**config.mk**
```make
export PLATFORM = ihp-sg13g2
export DESIGN_NAME = multicycle_ctrl
export DESIGN_NICKNAME = d
export VERILOG_FILES = /design/src/rtl/multicycle_ctrl.sv
export SDC_FILE = /design/constraint.sdc
export NUM_CORES = 1
export LEC_CHECK = 0
export BUFFER_PORTS_ARGS = -buffer_cell sg13g2_buf_2
export CELL_PAD_IN_SITES_DETAIL_PLACEMENT = 0
export CELL_PAD_IN_SITES_GLOBAL_PLACEMENT = 2
export CORE_MARGIN = 25
export CORE_UTILIZATION = 16
export DETAILED_ROUTE_END_ITERATION = 7
export PLACE_DENSITY_LB_ADDON = 0.1
export SLEW_MARGIN = 20
export SYNTH_ARGS = -nofsm -noshare
export SYNTH_HDL_FRONTEND = slang
export SYNTH_SLANG_ARGS = --single-unit
```
**constraint.sdc**
```tcl
create_clock -name clk -period 1 [get_ports clk]
set_input_delay 0.25 -clock clk [delete_from_list [all_inputs] [get_ports clk]]
set_output_delay 0.25 -clock clk [all_outputs]
set_load 0.03 [all_outputs]
```
**src/rtl/multicycle_ctrl.sv**
```systemverilog
// multicycle_ctrl: FETCH/DECODE/EXEC/MEM/WB sequencer for the multi-cycle MIPS datapath (optional counters: MULTICYCLE_CTRL_PERF_EN)
module multicycle_ctrl #(
  parameter logic [2:0] RESET_STATE = 3'd0
) (
  input  logic        clk,
  input  logic        reset,
  input  logic [5:0]  instrCode_in,
  input  logic        zero_in,
  input  logic        mem_ack_in,
  output logic        mem_req_out,
  output logic        mem_we_out,
  output logic        pcWrite_out,
  output logic        irWrite_out,
  output logic        regWrite_out,
  output logic [1:0]  pcSrc_out,
  output logic [1:0]  regDst_out,
  output logic [1:0]  memToReg_out,
  output logic        aluSrc_out,
  output logic        extOp_out,
  output logic [2:0]  aluOp_out,
  output logic [2:0]  state_out,
  output logic        done_out,
  output logic [31:0] cycle_cnt_out,
  output logic [31:0] retire_cnt_out
);
  localparam logic [2:0] S_FETCH  = 3'd0;
  localparam logic [2:0] S_DECODE = 3'd1;
  localparam logic [2:0] S_EXEC   = 3'd2;
  localparam logic [2:0] S_MEM    = 3'd3;
  localparam logic [2:0] S_WB     = 3'd4;
  localparam logic [5:0] I_ADDU = 6'd1;
  localparam logic [5:0] I_SUBU = 6'd2;
  localparam logic [5:0] I_JR   = 6'd3;
  localparam logic [5:0] I_SLL  = 6'd4;
  localparam logic [5:0] I_ORI  = 6'd5;
  localparam logic [5:0] I_LW   = 6'd6;
  localparam logic [5:0] I_SW   = 6'd7;
  localparam logic [5:0] I_BEQ  = 6'd8;
  localparam logic [5:0] I_LUI  = 6'd9;
  localparam logic [5:0] I_JAL  = 6'd10;
  logic [2:0] r_state;
  logic [2:0] w_next;
  logic       w_ack;
  logic       w_addu, w_subu, w_jr, w_sll, w_ori, w_lw, w_sw, w_beq, w_lui, w_jal;
  logic       w_known;
  logic [2:0] w_alu_op;
  logic       w_alu_src, w_ext;
  // an ack seen while reset is high must not open any write enable
  assign w_ack   = mem_ack_in & ~reset;
  assign w_addu  = instrCode_in == I_ADDU;
  assign w_subu  = instrCode_in == I_SUBU;
  assign w_jr    = instrCode_in == I_JR;
  assign w_sll   = instrCode_in == I_SLL;
  assign w_ori   = instrCode_in == I_ORI;
  assign w_lw    = instrCode_in == I_LW;
  assign w_sw    = instrCode_in == I_SW;
  assign w_beq   = instrCode_in == I_BEQ;
  assign w_lui   = instrCode_in == I_LUI;
  assign w_jal   = instrCode_in == I_JAL;
  assign w_known = w_addu | w_subu | w_sll | w_ori | w_lw | w_sw | w_beq | w_lui;
  assign w_alu_op  = (w_subu | w_beq) ? 3'd1 : w_ori ? 3'd2 : w_lui ? 3'd3 : w_sll ? 3'd4 : 3'd0;
  assign w_alu_src = w_lw | w_sw | w_ori | w_lui;
  assign w_ext     = w_lw | w_sw;
  assign state_out = r_state;
  // state register, forced to FETCH asynchronously
  always_ff @(posedge clk or posedge reset)
    if (reset) r_state <= RESET_STATE;
    else       r_state <= w_next;
  // per-state control decode and next-state selection
  always_comb begin
    w_next       = S_FETCH;
    mem_req_out  = 1'b0;
    mem_we_out   = 1'b0;
    pcWrite_out  = 1'b0;
    irWrite_out  = 1'b0;
    regWrite_out = 1'b0;
    pcSrc_out    = 2'd0;
    regDst_out   = 2'd0;
    memToReg_out = 2'd0;
    aluSrc_out   = 1'b0;
    extOp_out    = 1'b0;
    aluOp_out    = 3'd0;
    done_out     = 1'b0;
    case (r_state)
      S_FETCH: begin
        mem_req_out = 1'b1;
        irWrite_out = w_ack;
        pcWrite_out = w_ack;
        w_next      = w_ack ? S_DECODE : S_FETCH;
      end
      S_DECODE: begin
        pcWrite_out  = w_jal | w_jr;
        pcSrc_out    = w_jal ? 2'd2 : w_jr ? 2'd3 : 2'd0;
        regWrite_out = w_jal;
        regDst_out   = w_jal ? 2'd2 : 2'd0;
        memToReg_out = w_jal ? 2'd2 : 2'd0;
        done_out     = ~w_known;
        w_next       = w_known ? S_EXEC : S_FETCH;
      end
      S_EXEC: begin
        aluOp_out   = w_alu_op;
        aluSrc_out  = w_alu_src;
        extOp_out   = w_ext;
        pcWrite_out = w_beq & zero_in;
        pcSrc_out   = w_beq ? 2'd1 : 2'd0;
        done_out    = w_beq;
        w_next      = w_beq ? S_FETCH : (w_lw | w_sw) ? S_MEM : S_WB;
      end
      S_MEM: begin
        aluOp_out   = w_alu_op;
        aluSrc_out  = w_alu_src;
        extOp_out   = w_ext;
        mem_req_out = 1'b1;
        mem_we_out  = w_sw;
        done_out    = w_ack & w_sw;
        w_next      = ~w_ack ? S_MEM : w_sw ? S_FETCH : S_WB;
      end
      S_WB: begin
        aluOp_out    = w_alu_op;
        aluSrc_out   = w_alu_src;
        extOp_out    = w_ext;
        regWrite_out = 1'b1;
        regDst_out   = (w_addu | w_subu | w_sll) ? 2'd1 : 2'd0;
        memToReg_out = w_lw ? 2'd1 : 2'd0;
        done_out     = 1'b1;
      end
      default: w_next = S_FETCH;
    endcase
  end
`ifdef MULTICYCLE_CTRL_PERF_EN
  logic [31:0] r_cycle_cnt, r_retire_cnt;
  // free-running cycle and retirement counters, wrapping at 2^32
  always_ff @(posedge clk or posedge reset)
    if (reset) begin
      r_cycle_cnt  <= 32'd0;
      r_retire_cnt <= 32'd0;
    end else begin
      r_cycle_cnt  <= r_cycle_cnt + 32'd1;
      r_retire_cnt <= r_retire_cnt + {31'd0, done_out};
    end
  assign cycle_cnt_out  = r_cycle_cnt;
  assign retire_cnt_out = r_retire_cnt;
`else
  assign cycle_cnt_out  = 32'd0;
  assign retire_cnt_out = 32'd0;
`endif
endmodule

```
==> impl_metrics.yaml, run 1 <==
sta:
  worst_slew_pin_slew_ps: 165
  max_clock_freq_mhz: 838
  setup_violations: 19
  slew_headroom: 0.934
  drv_fanout: 0
  skew_ps: 0.0612
  slew_violations: 0
  period_needed_ps: 1190
  setup_slack_ps: -194
  rsz0062_at_grt: "true"
  final_hold_viol_count: 0
  min_period_over_period: 1.19
  holdWs_ps: 378
route:
  ant_nets: 0
  dr.pass1.iters: 4
  drc: 0
  dr.first_iter.drc_count: 48
  vias: 985
  drt-wirelength-per-cell_um: 25.0
  vias_per_cell: 4.14
  totalWireLength_mm: 5.96
placement:
  io_buffer_count: 29
  post-place-ws_ps: -289
  globalplace.congestion: 0.554
  hpwl_mm: 5.31
  dp_cells: 226
  place_area_mm2: 0.00212
critical_path:
  worstPathCellList: "buf_16 > buf_16 > nor2_2 > nand3_1 > buf_2 > nor3_2 > buf_8"
  worstPathRequired_ps: 750
  arrival_ps: 940
  cp-startpoint: "instrCode_in[4]"
  cp_common_cell: "buf_16"
  ff2ff_setup_slack_ps: 100
  worstPathMaxFanout: 4
  r2r_end: "state_out[0]$_DFF_PP0_"
  r2r_cells: 6
  startpoint_type: "input port"
  cp_slowest_cell: "buf_2"
  worst-setup-path-type: "input port to primary output"
  cp_slowest_stage_delay_ps: 150
  cp-end-kind: "primary output"
  reg2reg_from: "state_out[0]$_DFF_PP0_"
floorplan:
  design.core.area_mm2: 0.00916
  die_h_um: 148
  start_util: 0.166
  die_w_um: 148
  num_io_pins: 94
  die_area_mm2: 0.0218
  rows: 25
  tap_cells: 0
global_route:
  overflow: 0
  track_usage: 0.0358
  first_global_vias: 1108
  grt_pass1_wl_mm: 8.38
  antenna_found_initial: 0
  grt_max_degree: 8
synthesis:
  yosysWarnings: 1
  avgSynthCellArea_um2: 9.90
  ys_ff_latch: 3
  synth_compound_area_frac: 0.100
  synth_cell_types: 31
  synthCells: 154
  syn_area_mm2: 0.00152
  synthSimpleGateAreaFrac: 0.351
  synth_xor_area_frac: 0.00952
  muxShareOfSynthArea: 0.0119
  synth_comb_area_leader: "buffers and inverters"
  ys_seq_area_frac: 0.0964
power:
  combPwrFrac: 0.714
  power_frac_seq: 0.191
  powerDensity_mw_per_mm2: 578
  clkPwrFrac: 0.096
  max-vdd-ir-drop_mv: 5.74
  p_sw_uw: 769
  p_int_uw: 822
  swShare: 0.483
  leakagePower_nw: 415
  p_total_mw: 1.59
cts:
  clock-sinks: 3
  clockRootBuffer: "buf_4"
  clk_path_buf_depth: 2
  clkTransAtPathRegs_ps: 30
  clock_latency_ps: 150
  cts_tree: "done"
  htreeDepth: 1
  cts_buffers: 3
finish:
  syn2layout_area_growth_pct: 80.8
  nets: 249
  fin_area_mm2: 0.00276
  largest_register_ffs: 3
  mostFrequentLayoutCell: "tielo"
  fin_cells: 238
  final_cell_mix: "tielo, buf_1, buf_2"
  nFillCells: 663
  antenna_cells: 0
  drive_above_1_share: 0.349
run:
  max_cap_violations: 0
min_path:
  hold_start: "state_out[2]$_DFF_PP0_"
  whs_endpoint: "state_out[1]$_DFF_PP0_"
  min_path_type: "flip-flop to flip-flop"
  hold_depth: 2
status:
  status: "finished, violations left"
  violations: "setup timing"
cell usage after synthesis, drive strengths merged:
library cell  number  share of area
mux2               1          0.012
nand2b             6          0.039
nand2              4          0.019
and3               1         0.0083
inv                6          0.021
nor2b              5          0.035
dfrbpq             3          0.096
a22oi              1         0.0071
buf               71           0.40
nor4               6          0.043
tielo              1         0.0048
nand3              5          0.030
a21oi              6          0.036
and4               1         0.0095
or3                2          0.017
and2               1         0.0060
a221oi             2          0.019
nand4              1         0.0071
xnor2              1         0.0095
or2                4          0.024
nor2              14          0.074
o21ai              5          0.030
nor3               6          0.040
a21o               1         0.0083
final cells by class:
type                    instances  area (µm²)  area share
clock buffers                   3        43.5      0.0158
repair buffers                 88        1200       0.436
inverters                       6        34.5      0.0125
multi-input cells              73         855       0.310
tie cells                      64         464       0.169
clock inverters                 1        5.44     0.00197
flip-flops and latches          3         152      0.0553
worst max path at each step:
stage | to | slack, ps | cells past startpoint
floorplan | pcWrite_out | -220 | 5
global placement | pcWrite_out | -280 | 6
detailed placement | pcWrite_out | -290 | 6
CTS | done_out | -210 | 6
global route | pcWrite_out | -260 | 6
finish | memToReg_out[0] | -190 | 7
power groups by stage:
stage | combinational (mW) | sequential (mW) | clock, mW
global placement | 0.969 | 0.302 | 0
global route | 1.24 | 0.311 | 0.166
finish | 1.14 | 0.303 | 0.153
CTS | 1.10 | 0.303 | 0.156
floorplan | 0.699 | 0.329 | 0
detailed placement | 0.962 | 0.300 | 0
per-layer routing:
metal,routed length (µm),GRT usage,vias to the layer above,share of wire
Metal1,-,-,545,-
Metal2,3150,0.0852,436,0.53
Metal3,2800,0.0607,4,0.47
Metal4,7,0,0,0.0012
Metal5,0,0,-,0
cells by family (layout without fill, tap and decap cells):
logic type / Yosys count / after routing
compound gates: 15 / 15
xor+xnor: 1 / 1
buf+inv: 77 / 98
flops: 3 / 3
mux: 1 / 1
other cells: 1 / 64
simple gates: 56 / 56
stage by stage:
step	setup TNS, ps	util
6_report	-2770	0.301
5_1_grt	-3940	0.301
4_1_cts	-2820	0.287
3_5_place_dp	-3500	0.231
3_3_place_gp	-3630	0.231
2_1_floorplan	-1090	-
what timing repair did:
item                       in CTS  in global routing
hold buffers                    0                  0
setup endpoints to repair      17                 19
gates cloned                    0                  0
resized for setup              50                 14
setup buffers                   6                  2
pin swaps                      16                  6
critical path: cells and delay by family:
family        cells  cell delay [ps]
simple gates      3              310
buf+inv           4              390
No activity file was read; power rests on OpenSTA's default activity.
==> inputs of run 2 (changes only) <==
Settings changed: CELL_PAD_IN_SITES_DETAIL_PLACEMENT 0 to 1, CELL_PAD_IN_SITES_GLOBAL_PLACEMENT 2 to 1, CORE_UTILIZATION 16 to 22, SETUP_SLACK_MARGIN set to 0.02.
==> run 2 against run 1 <==
Sequential power about the same. Via count increased by 16%. Count of clock-buffer cells in the layout unchanged. The flow still finishes with violations (setup timing). Clock power about the same. Critical path depth unchanged. Final area increased by 10%. Flip-flop and latch count unchanged. Core utilization increased by 16 points. Non-clock buffer count increased by 13. Critical path type unchanged. Combinational power increased by 25%.
==> impl_metrics.yaml, run 2 (synthesis results as in run 1) <==
global_route:
  overflow: 0
  track_usage: 0.0497
  antenna_found_initial: 0
  first_global_vias: 1189
  grt_max_degree: 9
  grt_pass1_wl_mm: 9.43
placement:
  dp_cells: 223
  place_area_mm2: 0.00209
  post-place-ws_ps: -275
  hpwl_mm: 5.46
  globalplace.congestion: 0.535
  io_buffer_count: 29
floorplan:
  num_io_pins: 94
  start_util: 0.233
  design.core.area_mm2: 0.00655
  die_area_mm2: 0.0178
  die_h_um: 133
  rows: 21
  die_w_um: 133
  tap_cells: 0
power:
  leakagePower_nw: 222
  max-vdd-ir-drop_mv: 3.06
  powerDensity_mw_per_mm2: 617
  p_total_mw: 1.88
finish:
  mostFrequentLayoutCell: "tielo"
  fin_cells: 251
  syn2layout_area_growth_pct: 99.6
  antenna_cells: 0
  fin_area_mm2: 0.00304
  drive_above_1_share: 0.378
  final_cell_mix: "tielo, buf_1, buf_8"
  nets: 262
  largest_register_ffs: 3
  nFillCells: 494
critical_path:
  worstPathMaxFanout: 4
  cp-startpoint: "instrCode_in[5]"
  cp-end-kind: "primary output"
  startpoint_type: "input port"
  reg2reg_from: "state_out[0]$_DFF_PP0_"
  worst-setup-path-type: "input port to primary output"
  worstPathRequired_ps: 750
  arrival_ps: 1030
cts:
  clock_latency_ps: 150
  cts_tree: "done"
  clockRootBuffer: "buf_4"
  htreeDepth: 1
  clock-sinks: 3
  clkTransAtPathRegs_ps: 30
  clk_path_buf_depth: 2
  cts_buffers: 3
sta:
  worst_slew_pin_slew_ps: 170
  slew_violations: 0
  slew_headroom: 0.932
  min_period_over_period: 1.28
  setup_violations: 20
  max_clock_freq_mhz: 783
  holdWs_ps: 408
  skew_ps: 0.593
  period_needed_ps: 1280
  drv_fanout: 0
  rsz0062_at_grt: "true"
  final_hold_viol_count: 0
  setup_slack_ps: -277
route:
  dr.first_iter.drc_count: 91
  wl_metal4_um: 269
  metal2_length_mm: 4.18
  dr.pass1.iters: 4
  drc: 0
  ant_nets: 0
  wl_metal3_mm: 2.90
  vias: 1142
  drt-wirelength-per-cell_um: 29.3
  vias_per_cell: 4.55
  totalWireLength_mm: 7.34
min_path:
  min_path_type: "input port to async pin"
status:
  status: "finished, violations left"
  violations: "setup timing"
run:
  max_cap_violations: 0
-- run 2: worst paths after layout --
kind / endpoint / slack (ps) / cells after the start
worst min register to register: state_out[1]$_DFF_PP0_ / 430 / 2
max in group asynchronous: state_out[2]$_DFF_PP0_ / 570 / 3
worst min-delay path: state_out[1]$_DFF_PP0_ / 410 / 3
worst max-delay path: done_out / -280 / 7
worst max register to register: state_out[0]$_DFF_PP0_ / 110 / 6
min in group clk: state_out[1]$_DFF_PP0_ / 430 / 2
-- run 2: routing by layer --
layer / vias to the layer above / share of wire / global-route usage
Metal2: 530 / 0.57 / 0.128
Metal3: 38 / 0.39 / 0.0759
Metal4: 0 / 0.037 / 0.00130
Metal1: 574 / - / -
Metal5: - / 0 / 0
-- run 2: final cells by class --
class | instances | area, µm² | area share
multi-input combinational | 73 | 889 | 0.292
clock buffer | 3 | 43.5 | 0.0143
inverter | 6 | 41.7 | 0.0137
tie | 64 | 464 | 0.153
sequential | 3 | 152 | 0.0501
clock inverter | 1 | 5.44 | 0.00179
timing repair buffer | 101 | 1450 | 0.475
-- run 2: power by group --
group | switching [mW] | total (mW) | internal (mW)
sequential | 0.0574 | 0.304 | 0.247
clock | 0.0411 | 0.153 | 0.112
combinational | 0.769 | 1.42 | 0.650
-- run 2: stage by stage --
stage | utilization | TNS, ps
after global routing | 0.464 | -4800
after floorplan | - | -1120
final | 0.464 | -3700
after global placement | 0.319 | -3000
after detailed placement | 0.319 | -3470
after CTS | 0.420 | -3410
-- run 2: critical path, cell delays in order --
cell,delay (ps)
buf_16,60
buf_16,70
nor2_2,90
nand3_1,180
nor4_2,140
or3_1,140
buf_8,90
-- run 2: what timing repair did --
| action | 4_1_cts | 5_1_grt |
|---|---|---|
| gates cloned | 0 | 0 |
| hold buffers | 0 | 0 |
| setup buffers | 19 | 9 |
| pin swaps | 23 | 20 |
| endpoints found under the setup margin | 19 | 20 |
| resized for setup | 61 | 30 |
==> inputs of run 3 (changes only) <==
Settings changed: CORE_UTILIZATION 22 to 23, CTS_BUF_LIST set to sg13g2_buf_8.
==> run 3 against run 2 <==
The flow still finishes with violations (setup timing). First-iteration DRC count is 69% lower. Core utilization is 0.48 points lower. Power is 5.3% higher. Sequential power is 3% lower. Non-clock buffer count is 9 lower. Global-route usage is 0.14 points lower. Setup slack better by 58 ps. Wire length is 14% lower. Final area is 3.3% lower. Largest power group unchanged.
==> impl_metrics.yaml, run 3 (synthesis results as in run 1) <==
route:
  dr.pass1.iters: 4
  wl_metal3_mm: 2.62
  totalWireLength_mm: 6.29
  vias: 981
  dr.first_iter.drc_count: 28
  metal2_length_mm: 3.65
  vias_per_cell: 4.05
  drt-wirelength-per-cell_um: 26.0
  wl_metal4_um: 23
  drc: 0
  ant_nets: 0
finish:
  nFillCells: 501
  finish.utilization: 0.459
  largest_register_ffs: 3
  final_cell_mix: "tielo, buf_1, buf_8"
  antenna_cells: 0
  drive_above_1_share: 0.409
  fin_cells: 242
  mostFrequentLayoutCell: "tielo"
  fin_area_mm2: 0.00294
  syn2layout_area_growth_pct: 93.0
  nets: 253
power:
  powerDensity_mw_per_mm2: 672
  max-vdd-ir-drop_mv: 9.10
  leakagePower_nw: 218
  p_total_mw: 1.98
status:
  violations: "setup timing"
  status: "finished, violations left"
sta:
  period_needed_ps: 1220
  slew_violations: 0
  max_clock_freq_mhz: 821
  setup_violations: 19
  min_period_over_period: 1.22
  holdWs_ps: 444
  slew_headroom: 0.923
  final_hold_viol_count: 0
  worst_slew_pin_slew_ps: 192
  setup_tns_ps: -2930
  skew_ps: 0.398
  rsz0062_at_grt: "true"
  setup_slack_ps: -218
  drv_fanout: 0
placement:
  dp_cells: 226
  place_area_mm2: 0.00213
  post-place-ws_ps: -269
  io_buffer_count: 29
  globalplace.congestion: 0.555
  hpwl_mm: 5.50
floorplan:
  die_area_mm2: 0.0173
  rows: 21
  num_io_pins: 94
  start_util: 0.238
  die_h_um: 131
  tap_cells: 0
  design.core.area_mm2: 0.00640
  die_w_um: 131
global_route:
  first_global_vias: 1174
  track_usage: 0.0483
  overflow: 0
  antenna_found_initial: 0
  grt_max_degree: 8
  grt_pass1_wl_mm: 9.04
critical_path:
  worst-setup-path-type: "input port to primary output"
  worstPathRequired_ps: 750
  cp-end-kind: "primary output"
  worstPathMaxFanout: 4
  startpoint_type: "input port"
  arrival_ps: 970
cts:
  cts_buffers: 3
  clockRootBuffer: "buf_8"
  clock-sinks: 3
  clkTransAtPathRegs_ps: 20
  clock_latency_ps: 120
  ctsHoldBuffers: 0
  clk_path_buf_depth: 2
  cts_tree: "done"
  htreeDepth: 1
run:
  max_cap_violations: 0
min_path:
  min_path_type: "input port to async pin"
==> run 3: cell types whose count changed in the layout (fill, tap and decap cells not counted) <==
| cell | previous run | this run |
|---|---|---|
| buf_1 | 50 | 38 |
| buf_16 | 8 | 5 |
| buf_2 | 19 | 21 |
| buf_4 | 5 | 4 |
| buf_8 | 22 | 27 |
| inv_2 | 2 | 3 |
| inv_4 | 1 | 0 |
| nand2_1 | 2 | 1 |
| nand2_2 | 2 | 3 |
==> run 3: path summary, 6_finish.rpt <==
| kind | depth (start not counted) | start | endpoint | slack (ps) |
|---|---|---|---|---|
| worst max-delay path | 7 | instrCode_in[5] | memToReg_out[0] | -220 |
| worst min-delay path | 3 | reset | state_out[0]$_DFF_PP0_ | 440 |
| worst max register to register | 6 | state_out[0]$_DFF_PP0_ | state_out[2]$_DFF_PP0_ | 130 |
| worst min register to register | 3 | state_out[1]$_DFF_PP0_ | state_out[1]$_DFF_PP0_ | 460 |
| max in group asynchronous | 3 | reset | state_out[2]$_DFF_PP0_ | 530 |
| min in group clk | 3 | state_out[1]$_DFF_PP0_ | state_out[1]$_DFF_PP0_ | 460 |
==> run 3: power breakdown <==
group / total (mW) / internal [mW] / switching [mW]
sequential: 0.294 / 0.247 / 0.0471
combinational: 1.41 / 0.668 / 0.738
clock: 0.277 / 0.222 / 0.0551
total: 1.98 / 1.14 / 0.840
==> run 3: timing repair <==
| action | CTS | global route |
|---|---|---|
| resized for setup | 60 | 22 |
| endpoints found under the setup margin | 20 | 20 |
| setup buffers | 11 | 4 |
| gates cloned | 0 | 0 |
| pin swaps | 25 | 9 |
==> run 3: critical path, cell delays in order <==
cell,delay [ps]
buf_16,60
buf_16,70
nor2_2,90
nand3_1,130
buf_2,140
nor3_2,120
buf_8,110
==> run 3: per-layer routing <==
layer / track usage / part of all wire / vias to the layer above
Metal5: 0 / 0 / -
Metal4: 0 / 0.0037 / 0
Metal3: 0.0737 / 0.42 / 6
Metal2: 0.125 / 0.58 / 424
Metal1: - / - / 551
==> run 3: cell type report <==
type,count,area (µm²),share of cell area
Multi-Input combinational cell,73,893,0.304
Clock inverter,1,5.44,0.00185
Clock buffer,3,70.8,0.0241
Inverter,6,38.1,0.0130
Sequential cell,3,152,0.0518
Tie cell,64,464,0.158
Timing Repair Buffer,92,1320,0.448
